### src/rtl/icache_pkg.sv
// icache_pkg: shared state encoding and address-split helpers for the I-cache refill path
package icache_pkg;

    typedef enum logic [1:0] {LOOKUP, REQ, REFILL, WRITE} state_e;

    function automatic int off_w_of(input int block_words);
        return $clog2(block_words);
    endfunction

    function automatic logic [63:0] block_addr(input logic [63:0] addr, input int off_w);
        return addr >> (off_w + 2);
    endfunction

    function automatic logic [63:0] word_off(input logic [63:0] addr, input int off_w);
        return (addr >> 2) & ((64'd1 << off_w) - 64'd1);
    endfunction

endpackage

### src/rtl/icache_line_assembler.sv
// icache_line_assembler: beat counter and line buffer collecting refill beats in ascending order
module icache_line_assembler
    import icache_pkg::*;
#(
    parameter int BLOCK_WORDS = 4,
    parameter int OFF_W       = off_w_of(BLOCK_WORDS)
) (
    input  logic                      clk,
    input  logic                      rst,
    input  logic                      clr_i,
    input  logic                      valid_i,
    input  logic [31:0]               data_i,
    output logic                      last_o,
    output logic [32*BLOCK_WORDS-1:0] line_o
);

    logic [OFF_W-1:0]             beat_q;
    logic [BLOCK_WORDS-1:0][31:0] line_q;

    assign last_o = beat_q == OFF_W'(BLOCK_WORDS - 1);
    assign line_o = line_q;

    // Each accepted beat lands in the slot named by the counter, which then advances
    always_ff @(posedge clk) begin
        if (rst) begin
            beat_q <= '0;
            line_q <= '0;
        end else if (clr_i) begin
            beat_q <= '0;
        end else if (valid_i) begin
            line_q[beat_q] <= data_i;
            beat_q         <= beat_q + 1'b1;
        end
    end

endmodule

### src/rtl/icache_refill_ctrl.sv
// icache_refill_ctrl: L1 I-cache miss FSM that stalls fetch, refills a block from memory and replays
module icache_refill_ctrl
    import icache_pkg::*;
#(
    parameter int ADDR_W       = 32,
    parameter int BLOCK_WORDS  = 4,
    parameter int OFF_W        = off_w_of(BLOCK_WORDS),
    parameter int BLOCK_ADDR_W = ADDR_W - 2 - OFF_W
) (
    input  logic                      clk,
    input  logic                      rst,
    input  logic                      cpu_req,
    input  logic [ADDR_W-1:0]         cpu_addr,
    output logic [31:0]               cpu_instr,
    output logic                      cpu_stall,
    output logic                      sram_ren,
    output logic                      sram_wen,
    output logic [BLOCK_ADDR_W-1:0]   sram_block_addr,
    output logic [32*BLOCK_WORDS-1:0] sram_data_in,
    input  logic                      sram_hit,
    input  logic [32*BLOCK_WORDS-1:0] sram_data_out,
    output logic                      mem_req,
    output logic [ADDR_W-1:0]         mem_addr,
    input  logic                      mem_gnt,
    input  logic                      mem_valid,
    input  logic [31:0]               mem_data
);

    state_e                       state_q, state_d;
    logic [BLOCK_ADDR_W-1:0]      miss_q, miss_d, cpu_blk;
    logic [OFF_W-1:0]             cpu_off;
    logic [BLOCK_WORDS-1:0][31:0] rd_words;
    logic                         in_lookup, last;

    assign cpu_blk   = BLOCK_ADDR_W'(block_addr(64'(cpu_addr), OFF_W));
    assign cpu_off   = OFF_W'(word_off(64'(cpu_addr), OFF_W));
    assign rd_words  = sram_data_out;
    assign in_lookup = state_q == LOOKUP;

    // Array reads only happen in LOOKUP so the victim chosen at the miss stays put through the refill
    assign sram_ren        = in_lookup && cpu_req;
    assign sram_wen        = state_q == WRITE;
    assign sram_block_addr = in_lookup ? cpu_blk : miss_q;
    assign cpu_stall       = in_lookup ? cpu_req && !sram_hit : 1'b1;
    assign cpu_instr       = (in_lookup && cpu_req && sram_hit) ? rd_words[cpu_off] : 32'd0;
    assign mem_req         = state_q == REQ;
    assign mem_addr        = {miss_q, {(OFF_W + 2){1'b0}}};

    icache_line_assembler #(
        .BLOCK_WORDS(BLOCK_WORDS),
        .OFF_W      (OFF_W)
    ) u_asm (
        .clk    (clk),
        .rst    (rst),
        .clr_i  (state_q == REQ && mem_gnt),
        .valid_i(state_q == REFILL && mem_valid),
        .data_i (mem_data),
        .last_o (last),
        .line_o (sram_data_in)
    );

    // State and latched miss block address; reset discards any refill in flight
    always_ff @(posedge clk) begin
        if (rst) begin
            state_q <= LOOKUP;
            miss_q  <= '0;
        end else begin
            state_q <= state_d;
            miss_q  <= miss_d;
        end
    end

    // Next state: miss -> request -> collect beats -> one write cycle -> replay lookup
    always_comb begin
        state_d = state_q;
        miss_d  = miss_q;
        case (state_q)
            LOOKUP: if (cpu_req && !sram_hit) begin
                state_d = REQ;
                miss_d  = cpu_blk;
            end
            REQ:     state_d = mem_gnt ? REFILL : REQ;
            REFILL:  state_d = (mem_valid && last) ? WRITE : REFILL;
            default: state_d = LOOKUP;
        endcase
    end

endmodule

### config.mk
export PLATFORM = ihp-sg13g2
export DESIGN_NAME = icache_refill_ctrl
export DESIGN_NICKNAME = d
export VERILOG_FILES = /design/src/rtl/icache_pkg.sv /design/src/rtl/icache_line_assembler.sv /design/src/rtl/icache_refill_ctrl.sv
export SDC_FILE = /design/constraint.sdc
export NUM_CORES = 1
export LEC_CHECK = 0
export BUFFER_PORTS_ARGS = -buffer_cell sg13g2_buf_4
export CAP_MARGIN = 0
export CORE_MARGIN = 20
export CORE_UTILIZATION = 40
export DETAILED_ROUTE_END_ITERATION = 16
export GPL_TIMING_DRIVEN = 1
export PLACE_DENSITY = 0.71
export SLEW_MARGIN = 5
export SYNTH_ARGS = -nofsm -noshare
export SYNTH_HDL_FRONTEND = slang
export SYNTH_SLANG_ARGS = --single-unit
### constraint.sdc
create_clock -name clk -period 1.24 [get_ports clk]
set_clock_uncertainty 0.15 [all_clocks]
set_input_delay 0.062 -clock clk [delete_from_list [all_inputs] [get_ports clk]]
set_output_delay 0.062 -clock clk [all_outputs]
set_load 0.005 [all_outputs]
Yosys cells after proc, flatten, opt, wreduce, memory -nomap -nowiden
Cells that the tools add are included.
W data, S select, Z words.
- register bits after elaboration: 160
- bits of input ports: 198
- logic and storage cells: 41
- order comparisons: 3
- bitwise logic cells: 1
- mux-type cells: 12
- equal/unequal tests: 5
- reduce and logical (&&, ||, !) cells: 12
- $add $sub $neg: 1
- operators with widths (cell ; count):
    $bwmux W128 ; 1
    $mux W32 ; 3
    $bmux W32 S2 ; 1
    $demux W32 S2 ; 1
    $mux W28 ; 1
    $logic_and A1 B1 Y1 ; 7
    $eq A2 B2 Y1 const B ; 3
    $lt A2 B3 Y1 const B ; 2
    $pmux W2 S3 ; 1
    $mux W2 ; 2
    $reduce_and A2 Y1 ; 2
    $add A2 B1 Y2 const B ; 1
    $eq A2 B1 Y1 const B ; 1
    $ge A2 B1 Y1 const B ; 1
    $logic_not A2 Y1 ; 1
    $mux W1 ; 2
    $ne A2 B1 Y1 const B ; 1
    $reduce_or A2 Y1 ; 1
    $logic_not A1 Y1 ; 1
    $not A1 Y1 ; 1

Depth between registers and ports, before layout
- depth in word-level cells: 5
- mapped depth: 6
- gate-level depth less buffers: 3

Hierarchy
From an unflattened synthesis, not the netlist that was laid out.
- cells, all modules: 725
- area, all modules: 15545.8 um^2
- modules (own cells, without submodules) (module ; instances ; cells an instance ; area an instance (um^2)):
    icache_line_assembler ; 1 ; 464 ; 10699.5
    icache_refill_ctrl ; 1 ; 261 ; 4846.3

Least setup slack after synthesis
No wires, ideal clock.
- path kind: flip-flop to flip-flop
- from: register state_q[0]
- to: register u_asm.beat_q[1]
- required time: 0.952 ns
- stages on the path, launching flop included: 7
- data arrival time: 0.866 ns
- path slack: 0.086 ns
- path through: dfrbpq_1 buf_16 nand2b_2 or3_1 buf_8 buf_16 a221oi_1
- word-level cells in the longest chain between the ends: 3
- elaborated cells between the ends (all ways): 5
- ends and longest elaborated chain (item ; line ; text):
    from (decl) ; icache_refill_ctrl.sv:29 ; state_e state_q, state_d;
    from (signal assigned) ; icache_refill_ctrl.sv:68 ; state_q <= state_d;
    $eq A2 B1 Y1 ; icache_refill_ctrl.sv:55 ; .clr_i (state_q == REQ && mem_gnt),
    $logic_and A1 B1 Y1 ; icache_refill_ctrl.sv:55 ;
    $reduce_or A2 Y1 (no line) ; - ;
    to (signal assigned) ; icache_line_assembler.sv:32 ; beat_q <= beat_q + 1'b1;
    to (decl) ; icache_line_assembler.sv:17 ; logic [OFF_W-1:0] beat_q;
Several ways; a longest one is shown, not always the timed one.
A chain may end at the register's enable or synchronous reset.

Worst setup path after layout
- from: register state_q[0]
- to: output sram_block_addr[5]
- word-level cells in the longest chain between the ends: 2
- ends and longest elaborated chain (item ; line ; text):
    $logic_not A2 Y1 ; icache_refill_ctrl.sv:38 ; assign in_lookup = state_q == LOOKUP;
    $mux W28 ; icache_refill_ctrl.sv:43 ; assign sram_block_addr = in_lookup ? cpu_blk : miss_q;
    to (decl) ; icache_refill_ctrl.sv:18 ; output logic [BLOCK_ADDR_W-1:0] sram_block_addr,
No other way between the ends.

==> summary.md <==
| Metric | Value |
|---|---|
| Outcome | finished, violations left |
| Failing checks | max-fanout violations, negative setup slack |
| Data arrival, critical path | 1.16 ns |
| RR Endpoint | u_asm.beat_q[1] |
| Core Region | 39,200 um^2 |
| Max incr delay on CP | 0.19 ns |
| Via count | 7,351 |
| Die ar. | 57,300 um^2 |
| Reg2Reg Depth | 7 |
| Setup TNS | -6.27 ns |
| Rows | 52 |
| Synthesized cell area | 15,900 um^2 |
| Reg area | 7840 um^2 |
| Buf+Inv Stages, Crit Path | 4 |
| R2R setup slack | -0.02 ns |
| Cell count after synthesis | 720 |
| Worst setup EP type | output pin |
| Metal4 WL post-DR | 793 um |
| Tap cells | 0 |
| Post-synthesis xor/xnor area fraction | 0 |
| Routability Congestion | 0.714 |
| Min Tclk post-route | 1.37 ns |
| Post-synthesis mux area share | 0.288 |
| Routed length on Metal2 | 24,500 um |
| Worst Hold Path EP | u_asm.beat_q[0] |
| RR Startpoint | state_q[0] |
| Final core area utilization | 0.682 |
| Critical Path RT | 1.03 ns |
| Die X | 239 um |
| Post-DRT Antenna Nets | 0 |
| Synth cell types | 28 |
| Hold Crit Start | mem_valid |
| CP Class | flop to output pin |
| TritonCTS Buffers | 49 |
| Unrepaired setup endpoints after global routing | yes |
| Crit share post-route | 1.10 |
| Clock Sink Count | 160 |
| Post-DP HPWL | 39,300 um |
| Area of the multi-input gates | 7230 um^2 |
| Simple logic cell fraction of the synthesized area | 0.154 |
| Hold crit path type | input port to flop |
| #FFs+latches synth | 160 |
| Largest net degree at the start of global routing | 17 |
| Main combinational cell family by area after synthesis | multiplexers |
| Synth Area per Inst | 22.1 um^2 |
| Worst VDD drop | 19.6 mV |
| Hold violation count in the final report | 0 |
| Clk buf depth | 3 |
| Gr usage total | 0.110 |
| Final setup violation count | 62 |
| Maximum clock rate | 0.731 GHz |
| Max-slew violations | 0 |
| CP cell instances | nor2_2 > buf_2 > buf_8 > buf_16 > mux2_1 > buf_4 |
| Share of cells above drive strength 1 | 0.393 |
| DR iter-0 viols | 268 |
| Root buf cell | buf_8 |
| Hold Crit Depth | 4 |
| First-pass GRT wire length | 69,700 um |
| Pwr per Cell Area | 549 nW/um^2 |
| Layout area overhead | 67.9% |
| Max layer used | Metal4 |
| Yosys warnings | 1 |
| Diode count | 0 |
| Final WL | 47,900 um |
| Synth top area cells | dfrbpq_1 (49%), mux2_1 (21%), nor2b_1 (14%), mux4_1 (7.7%), buf_16 (2.3%) |
| Port bufs | 415 |
| Clock-pin slew on the worst setup and hold paths | 0.03 ns |
| Compound-cell area share of the yosys netlist | 0.00456 |
| Starting Density | 0.406 |
| Die Height | 239 um |
| Setup ws final | -0.129 ns |
| Filler Cell Count | 1,760 |
| Initial antenna violation count | 0 |
| Clock Latency Late Sink | 0.36 ns |
| GRT Residual Overflow | 0 |
| Max-cap viol count | 0 |
| Startpoint types | flop |
| Crit-path max FO | 8 |
| Post-synth top area share | 0.493 |
| Metal3 routed WL | 22,600 um |
| Nets | 1,659 |
| H-tree Lvls | 5 |
| Cell accounting for the most synthesized area | dfrbpq_1 |
| DR pass1 iterations | 4 |
| DRC Markers | 0 |
| Wirelength per Cell | 32.8 um |
| Tightest Pin Transition | 0.248 ns |
| Delay-heaviest family, CP | buffers and inverters |
| Via density | 5.04 |
| Number of global-route vias before repair | 8,305 |
| Max-fanout violation count | 1 |
| Seq/Total Area, Yosys | 0.493 |
| CTS tree | built |
| Leak | 1070 nW |
| Ports | 422 |
| Relative slew slack | 0.901 |
| Max stage delay cell, worst path | dfrbpq_2 |
-- worst register-to-register path: stages (launching register included) --
cell	delay, ns
dfrbpq_2	0.19
buf_1	0.08
buf_8	0.08
nand2b_2	0.13
or3_1	0.16
buf_2	0.09
buf_8	0.09
a221oi_1	0.15
-- state kept, by name, indices dropped and copies added (netlist names) --
register,count
u_asm.beat_q,2
miss_q,28
u_asm.line_o,128
state_q,2
-- routing by layer --
| metal | vias up | global-route usage |
|---|---|---|
| Metal2 | 3325 | 0.262 |
| Metal4 | 0 | 0.000604 |
| Metal5 | - | 0 |
| Metal1 | 3945 | - |
| Metal3 | 81 | 0.185 |
-- logic make-up after synthesis --
| logic type | count (synthesis) |
|---|---|
| DFF | 160 |
| other | 2 |
| muxes | 217 |
| and+or+nand+nor | 267 |
| AOI/OAI and AO/OA | 7 |
| buffers and inverters | 67 |
-- cells in the final DEF (no fill, tap or decap), types with 2 or more instances in the layout --
master / count
nor2_1: 2
tiehi: 160
buf_2: 20
a21oi_1: 2
or3_1: 2
mux2_2: 3
mux2_1: 182
inv_1: 3
tielo: 4
buf_1: 43
dlygate4sd3_1: 65
buf_16: 24
mux4_1: 32
buf_4: 413
nor2b_1: 217
nor2_2: 2
dfrbpq_1: 158
nor2b_2: 32
o21ai_1: 3
and2_1: 3
nand3_1: 2
dfrbpq_2: 2
buf_8: 75
-- synthesized netlist by cell type --
cell and n:
nand2b_2 1, and3_1 1, and2_1 3, or4_1 1
nor4_1 2, tielo 1, nand3_1 2, buf_1 31
or3_1 2, mux2_2 3, nor2b_1 249, o21ai_1 3
buf_8 7, dfrbpq_1 160, mux2_1 182, a221oi_1 1
inv_1 3, buf_16 8, nand2_1 1, mux4_1 32
buf_4 4, tiehi 1, a21o_1 1, nand2b_1 1
nor2_1 2, buf_2 14, nor2_2 2, a21oi_1 2
-- what timing repair did --
item | in CTS | in global routing
endpoints found under the hold margin | 160 | 0
hold buffers | 66 | 0
pin swaps | 4 | 5
setup buffers | 8 | 4
endpoints found under the setup margin | 70 | 211
resized for setup | 48 | 53
-- area by class of cell --
class / count / share of cell area
Clock buffer: 49 / 0.0563
Inverter: 3 / 0.000612
Multi-Input combinational cell: 491 / 0.271
Timing Repair Buffer: 592 / 0.334
Sequential cell: 160 / 0.294
Tie cell: 164 / 0.0446
-- metrics by stage --
step | hold WS, ns | instance area, um^2 | setup slack, ns | std cells | power, mW
floorplan | 0.0323 | 17100 | 0.0859 | 882 | 7.93
global placement | 0.124 | 23300 | 0.0329 | 1333 | 8.77
detailed placement | 0.131 | 23300 | -0.00555 | 1333 | 8.79
CTS | 0.172 | 26300 | -0.106 | 1455 | 14.6
global route | 0.164 | 26700 | -0.219 | 1459 | 15.1
finish | 0.178 | 26700 | -0.129 | 1459 | 14.7
-- how the worst max path moves through the flow --
stage,to,startpoint,slack (ns),cells after the start
2_1_floorplan,u_asm.beat_q[1],state_q[0],0.09,6
3_3_place_gp,u_asm.beat_q[1],state_q[0],0.03,4
3_5_place_dp,u_asm.beat_q[1],state_q[0],-0.006,4
4_1_cts,cpu_instr[3],state_q[1],-0.11,6
5_1_grt,cpu_instr[10],state_q[0],-0.22,6
6_report,sram_block_addr[5],state_q[0],-0.13,6
-- power breakdown --
| group | total, mW | internal [mW] | switching (mW) |
|---|---|---|---|
| clock network | 5.52 | 3.82 | 1.70 |
| logic | 1.99 | 1.34 | 0.655 |
| registers | 7.14 | 7.10 | 0.0408 |
| total | 14.7 | 12.3 | 2.40 |
Note: power is estimated with default switching activity, not from simulation.
